<file path="config.mk">
export PLATFORM = asap7
export DESIGN_NAME = midi_msg_tx
export DESIGN_NICKNAME = d
export VERILOG_FILES = /design/src/rtl/midi_pkg.sv /design/src/rtl/midi_msg_tx_uart.sv /design/src/rtl/midi_msg_tx.sv
export SDC_FILE = /design/constraint.sdc
export NUM_CORES = 1
export LEC_CHECK = 0
export CAP_MARGIN = 15
export CORE_AREA = 1.2 1.2 13 10.3
export CORNER = TC
export DETAILED_ROUTE_END_ITERATION = 10
export DIE_AREA = 0 0 14.2 11.5
export DONT_BUFFER_PORTS = 1
export PLACE_DENSITY = 0.67
export SYNTH_ARGS = -nofsm -noshare
export SYNTH_HDL_FRONTEND = slang
export SYNTH_HIERARCHICAL = 1
export SYNTH_MINIMUM_KEEP_SIZE = 0
export SYNTH_SLANG_ARGS = --single-unit
export TNS_END_PERCENT = 10
</file>
<file path="constraint.sdc">
# times in ps, capacitances in fF
create_clock -name CLK -period 550 [get_ports CLK]
set_clock_uncertainty 15 [all_clocks]
set_input_delay 110 -clock CLK [delete_from_list [all_inputs] [get_ports CLK]]
set_output_delay 110 -clock CLK [all_outputs]
set_load 2 [all_outputs]
</file>
<file path="src/rtl/midi_pkg.sv">
// midi_pkg: shared definitions for the MIDI transmit path.
//   - Status-nibble constants for the channel-voice and system message groups.
//   - FSM state types for the message sequencer and the byte serialiser.
//   - msg_len():    number of bytes (1..3) a message occupies on the wire,
//                   derived from its status byte.
//   - is_channel(): true for channel-voice status bytes 8x..Ex.
//   - msg_byte():   picks byte 0/1/2 (status/data1/data2) out of a packed message.
package midi_pkg;

  localparam logic [3:0] NOTE_OFF = 4'h8;
  localparam logic [3:0] NOTE_ON  = 4'h9;
  localparam logic [3:0] POLY_AT  = 4'hA;
  localparam logic [3:0] CC       = 4'hB;
  localparam logic [3:0] PROG     = 4'hC;
  localparam logic [3:0] CH_AT    = 4'hD;
  localparam logic [3:0] PBEND    = 4'hE;
  localparam logic [3:0] SYS      = 4'hF;

  typedef enum logic [1:0] {S_IDLE, S_LOAD, S_SEND} msg_state_t;
  typedef enum logic [1:0] {U_IDLE, U_START, U_DATA, U_STOP} uart_state_t;

  function automatic logic [1:0] msg_len(input logic [7:0] status);
    logic [1:0] len;
    len = 2'd1;
    case (status[7:4])
      NOTE_OFF, NOTE_ON, POLY_AT, CC, PBEND: len = 2'd3;
      PROG, CH_AT:                           len = 2'd2;
      SYS: begin
        case (status[3:0])
          4'h1, 4'h3: len = 2'd2;   // MTC quarter frame, song select
          4'h2:       len = 2'd3;   // song position pointer
          default:    len = 2'd1;   // sysex start, undefined, realtime
        endcase
      end
      default: len = 2'd1;
    endcase
    return len;
  endfunction

  function automatic logic is_channel(input logic [7:0] status);
    return (status[7:4] >= NOTE_OFF) && (status[7:4] <= PBEND);
  endfunction

  function automatic logic [7:0] msg_byte(input logic [23:0] msg, input logic [1:0] idx);
    logic [7:0] b;
    case (idx)
      2'd0:    b = msg[23:16];
      2'd1:    b = msg[15:8];
      default: b = msg[7:0];
    endcase
    return b;
  endfunction

endpackage

</file>
<file path="src/rtl/midi_msg_tx_uart.sv">
// uart_tx_byte: transmits one 8N1 frame (start 0, 8 data bits LSB first,
// stop 1), each bit exactly BIT_CYCLES clocks long.
// Ports:
//   clk    in   system clock
//   rst_n  in   asynchronous active-low reset; line returns high immediately
//   start  in   launch a frame with data (honoured only while ready=1)
//   data   in   byte to send, sampled when start & ready
//   ready  out  a new frame may be launched this cycle
//   done   out  final cycle of the stop bit (frame completes at next edge)
//   tx     out  serial line, idle high (registered)
// ready is also high in the last stop-bit cycle so that a following byte can
// be launched with its start bit directly abutting the previous stop bit.
module uart_tx_byte
  import midi_pkg::*;
#(
  parameter int BIT_CYCLES = 1600
) (
  input  logic       clk,
  input  logic       rst_n,
  input  logic       start,
  input  logic [7:0] data,
  output logic       ready,
  output logic       done,
  output logic       tx
);

  localparam int CNT_W = (BIT_CYCLES > 1) ? $clog2(BIT_CYCLES) : 1;
  localparam logic [CNT_W-1:0] CNT_LAST = CNT_W'(BIT_CYCLES - 1);

  uart_state_t      state_reg, state_next;
  logic [CNT_W-1:0] cnt_reg, cnt_next;
  logic [2:0]       bit_reg, bit_next;
  logic [7:0]       shift_reg, shift_next;
  logic             tx_reg, tx_next;
  logic             bit_end;

  always_ff @(posedge clk or negedge rst_n) begin
    if (!rst_n) begin
      state_reg <= U_IDLE;
      cnt_reg   <= '0;
      bit_reg   <= 3'd0;
      shift_reg <= 8'h00;
      tx_reg    <= 1'b1;
    end else begin
      state_reg <= state_next;
      cnt_reg   <= cnt_next;
      bit_reg   <= bit_next;
      shift_reg <= shift_next;
      tx_reg    <= tx_next;
    end
  end

  always_comb begin
    state_next = state_reg;
    cnt_next   = cnt_reg;
    bit_next   = bit_reg;
    shift_next = shift_reg;
    tx_next    = tx_reg;
    bit_end    = (cnt_reg == CNT_LAST);

    // The bit counter restarts at every bit boundary.
    if (state_reg != U_IDLE) begin
      cnt_next = bit_end ? '0 : cnt_reg + 1'b1;
    end

    case (state_reg)
      U_IDLE: tx_next = 1'b1;
      U_START: begin
        if (bit_end) begin
          state_next = U_DATA;
          bit_next   = 3'd0;
          tx_next    = shift_reg[0];
        end
      end
      U_DATA: begin
        if (bit_end) begin
          if (bit_reg == 3'd7) begin
            state_next = U_STOP;
            tx_next    = 1'b1;
          end else begin
            bit_next   = bit_reg + 3'd1;
            shift_next = {1'b0, shift_reg[7:1]};
            tx_next    = shift_reg[1];
          end
        end
      end
      U_STOP: begin
        if (bit_end) state_next = U_IDLE;
      end
      default: state_next = U_IDLE;
    endcase

    done  = (state_reg == U_STOP) && bit_end;
    ready = (state_reg == U_IDLE) || done;

    if (start && ready) begin
      state_next = U_START;
      cnt_next   = '0;
      shift_next = data;
      tx_next    = 1'b0;
    end
  end

  assign tx = tx_reg;

endmodule

</file>
<file path="src/rtl/midi_msg_tx.sv">
// midi_msg_tx: serialises one {status,data1,data2} MIDI message onto MIDI OUT
// as 1..3 back-to-back 8N1 frames at BAUD, with optional running status.
// Ports:
//   CLK        in   system clock
//   nRST       in   asynchronous active-low reset (aborts any frame)
//   MSG        in   [23:16] status, [15:8] data1, [7:0] data2
//   MSG_VALID  in   MSG valid, held until accepted
//   MSG_READY  out  ready to accept (idle and out of reset)
//   MIDI_TX    out  serial line, idle high
//   BUSY       out  from the cycle after acceptance through MSG_DONE
//   MSG_DONE   out  1-cycle pulse after the final stop bit
//   MSG_ERR    out  1-cycle pulse after accepting a message with MSG[23]=0
module midi_msg_tx
  import midi_pkg::*;
#(
  parameter int CLK_FREQ       = 50_000_000,
  parameter int BAUD           = 31250,
  parameter bit RUNNING_STATUS = 1'b0
) (
  input  logic        CLK,
  input  logic        nRST,
  input  logic [23:0] MSG,
  input  logic        MSG_VALID,
  output logic        MSG_READY,
  output logic        MIDI_TX,
  output logic        BUSY,
  output logic        MSG_DONE,
  output logic        MSG_ERR
);

  localparam int BIT_CYCLES = CLK_FREQ / BAUD;

  msg_state_t  state_reg, state_next;
  logic        run_reg;
  logic [23:0] msg_reg, msg_next;
  logic [1:0]  idx_reg, idx_next;
  logic [1:0]  last_reg, last_next;
  logic [7:0]  rs_reg, rs_next;        // 8'h00 = no running status stored
  logic        done_reg, done_next;
  logic        err_reg, err_next;
  logic        byte_start, byte_ready, byte_done;
  logic [7:0]  byte_data;
  logic [7:0]  status_in;
  logic        accept, skip;

  always_ff @(posedge CLK or negedge nRST) begin
    if (!nRST) begin
      state_reg <= S_IDLE;
      run_reg   <= 1'b0;
      msg_reg   <= 24'h0;
      idx_reg   <= 2'd0;
      last_reg  <= 2'd0;
      rs_reg    <= 8'h00;
      done_reg  <= 1'b0;
      err_reg   <= 1'b0;
    end else begin
      state_reg <= state_next;
      run_reg   <= 1'b1;
      msg_reg   <= msg_next;
      idx_reg   <= idx_next;
      last_reg  <= last_next;
      rs_reg    <= rs_next;
      done_reg  <= done_next;
      err_reg   <= err_next;
    end
  end

  assign MSG_READY = run_reg && (state_reg == S_IDLE);

  always_comb begin
    state_next = state_reg;
    msg_next   = msg_reg;
    idx_next   = idx_reg;
    last_next  = last_reg;
    rs_next    = rs_reg;
    done_next  = 1'b0;
    err_next   = 1'b0;
    byte_start = 1'b0;
    byte_data  = msg_byte(msg_reg, idx_reg);
    status_in  = MSG[23:16];
    accept     = MSG_VALID && MSG_READY;
    // rs_reg is never 00 while holding a status, so an empty store never matches.
    skip       = RUNNING_STATUS && is_channel(status_in) && (status_in == rs_reg);

    case (state_reg)
      S_IDLE: begin
        if (accept) begin
          if (!status_in[7]) begin
            err_next = 1'b1;              // swallowed, nothing transmitted
          end else begin
            msg_next   = MSG;
            idx_next   = skip ? 2'd1 : 2'd0;
            last_next  = msg_len(status_in) - 2'd1;
            state_next = S_LOAD;
            if (is_channel(status_in)) begin
              rs_next = status_in;
            end else if (status_in[7:4] == SYS && !status_in[3]) begin
              rs_next = 8'h00;            // F0-F7 cancel running status
            end
          end
        end
      end
      S_LOAD: begin
        if (byte_ready) begin
          byte_start = 1'b1;
          state_next = S_SEND;
        end
      end
      S_SEND: begin
        // The next byte is picked during the last stop-bit cycle so its start
        // bit abuts the previous stop bit with no idle gap.
        if (byte_done) begin
          if (idx_reg != last_reg) begin
            byte_start = 1'b1;
            byte_data  = msg_byte(msg_reg, idx_reg + 2'd1);
            idx_next   = idx_reg + 2'd1;
          end else begin
            state_next = S_IDLE;
            done_next  = 1'b1;
          end
        end
      end
      default: state_next = S_IDLE;
    endcase
  end

  uart_tx_byte #(
    .BIT_CYCLES(BIT_CYCLES)
  ) u_uart (
    .clk   (CLK),
    .rst_n (nRST),
    .start (byte_start),
    .data  (byte_data),
    .ready (byte_ready),
    .done  (byte_done),
    .tx    (MIDI_TX)
  );

  assign BUSY     = (state_reg != S_IDLE) || done_reg;
  assign MSG_DONE = done_reg;
  assign MSG_ERR  = err_reg;

endmodule

</file>
==> run metrics <==
status=finished, final reports clean; Area Overhead vs Synth=8.70%; # DRC=0; Critical path destination=u_uart/shift_reg[2]; cells after synthesis=~350; final net count=425; DP HPWL=approximately 660 um; top cell type's share of synthesized area=a little over two fifths; Root Buffer=BUFx4; max reg flops=24; register area=about 22 um2; Port Buf Inserts=0; synthesized cell area=between 50 and 60 um2; TritonCTS Sinks=between 50 and 60; worst r2r path cells=10; Fin. Hold Viols=0; gp weighted congestion=~0.53; setup TNS=0 ps; register share of total power=44.7%; Synth Register Bits=slightly below 60; CP Launch Type=register; Pint=0.338 mW; DRT Wirelength=915 um; crit-path max FO=17; DIE HEIGHT=approximately 12 um; RSZ-0062 raised after global routing=false; Fin Hold WS=~8.2 ps; I/O pin cnt=32; die width=~14 um; CTS max path bufs=2; required time worst endpoint=~580 ps; ANT nets after route=0; synth warn=33; TritonCTS Buffers=9; most common cell after layout, fill and taps aside=TIEHIx1; final instance area=approximately 55 um2; WS Path Type=register to register; via/cell ratio=approximately 7.1; Post-DP Area=around 53 um2; TritonCTS clock tree=done; largest net degree at the start of global routing=59; Worst-Margin Slew=roughly 180 ps; final worst slack=69.5 ps; fill count=550; Total Routing Usage GR=just over 7%; Distinct cells, synth=40; 1st-iter DRT viols=just over 90; row count=33; htree depth=3; number of max-cap violations=0; Leak Pwr=36.3 nW; sequential-to-total area share from yosys stat=a little over two fifths; Crit. End Element=register; Worst-path clk slew=about 20 ps; core box area=between 100 and 150 um2; Clk pwr share=19.6%; Initial Util=approximately 49%; final-report max-slew violation count=0; worst setup path start=u_uart/cnt_reg[6]; Antenna Cells=0; f_max=2.08 GHz; CTS hold repair buffers=0; Slew headroom=42.6%; worst slack, placed=about 81 ps; grt total ovfl=0; Synth area leaders=DFFASRHQNx1, AO21x1, AND3x1; multi-input combinational cell area=between 20 and 30 um2; worst reg2reg setup slack=a little under 70 ps; P_sw=0.178 mW; setup bufs post-CTS=0; most frequent cells in the layout=TIEHIx1, DFFASRHQNx1, AO21x1, AND3x1, INVx1; worst vdd ir=around 0.0019 V; Comb pwr share=a little over a third; die area=163 um2; Wirelength per Cell=between 1.5 and 2 um; predominant post-synthesis flop cell=DFFASRHQNx1; via count=3334; TritonRoute pass-1 iters=3; post-synth top area cell=DFFASRHQNx1; Post-synth ARST share=between 90% and 100%; Hold/Removal Path Class=input port to asynchronous set/reset pin; # setup viols final=0; Reg2Reg Launch Point=u_uart/cnt_reg[6]; vias in the first global route=2948; Mean Syn Cell Area=around 0.15 um2; worst skew pair latency=between 60 and 70 ps; fin crit period=~480 ps; Power Dens Cells=about 9300 nW/um2; crit path DAT=509 ps; Final Cycle Share=87.4%; Post-CTS Resized=0; first-pass GRT wire length=about 1500 um; FF-to-FF End=u_uart/shift_reg[2]; switching share of power=between 30 and 40%; fraction of layout cells with a size suffix above 1=a little under a fifth
worst min path at each step:
stage	slack [ps]	to	depth (start not counted)
floorplan	49	u_uart/bit_reg[2]	1
global placement	51	u_uart/bit_reg[2]	1
detailed placement	52	u_uart/bit_reg[2]	1
CTS	6	u_uart/tx	0
global route	3	msg_reg[4]	0
finish	8	msg_reg[3]	0
power by group through the flow:
| stage | clock network, mW | registers [mW] | logic (mW) |
|---|---|---|---|
| 2_1_floorplan | 0 | 0.220 | 0.185 |
| 3_3_place_gp | 0 | 0.233 | 0.182 |
| 3_5_place_dp | 0 | 0.234 | 0.184 |
| 4_1_cts | 0.103 | 0.231 | 0.185 |
| 5_1_grt | 0.106 | 0.234 | 0.195 |
| 6_report | 0.101 | 0.231 | 0.184 |
layout make-up:
type                            count  share of cell area [%]
Clock buffer                       13                    3.04
Clock inverter                      1                   0.132
Inverter                           28                    2.25
Multi-Input combinational cell    239                    46.1
Sequential cell                    58                    39.8
Tap cell                           66                    3.49
Tie cell                           59                    4.68
Timing Repair Buffer                3                   0.475
worst max-delay path, cell delays in order (launching register included):
cell and delay, ps:
DFFASRHQNx1 84, AND5x1 92, AND3x1 51, INVx1 15
AOI21x1 16, BUFx3 35, NAND2x1 45, OA22x2 44
AOI22x1 15, AND3x1 28, AO21x2 17
Yosys cell counts, drive strengths merged (7+ instances only):
cell type and number:
DFFASRHQN 58, AO21 49, AND3 34, INV 28, NOR2 24, BUF 20
AND2 19, NAND2 15, AND4 13, AOI21 11, OR3 9, OAI21 8
XNOR2 7
stage by stage:
stage	power [mW]	instances	utilization [%]
finish	0.516	467	52.9
global route	0.536	467	52.9
CTS	0.518	467	52.9
detailed placement	0.418	453	51.2
global placement	0.415	453	51.2
floorplan	0.405	404	-
metal layers:
metal / routed length, um / share of wire (%) / GRT usage, % / up-vias
M1: - / - / - / 1260
M2: 402 / 44 / 19.2 / 1859
M3: 388 / 42 / 11.4 / 188
M4: 91 / 9.9 / 2.74 / 27
M5: 33 / 3.6 / 2.42 / 0
M6: 0 / 0 / 0 / 0
M7: 0 / 0 / 0 / -
kinds of logic after synthesis:
| family | Yosys count | share of synthesized area, % |
|---|---|---|
| other cells | 2 | 0.172 |
| compound gates | 102 | 23.2 |
| buf+inv | 48 | 6.40 |
| simple gates | 126 | 23.3 |
| xor+xnor | 11 | 3.56 |
| flops | 58 | 43.3 |
No activity file was read; power rests on OpenSTA's default activity.
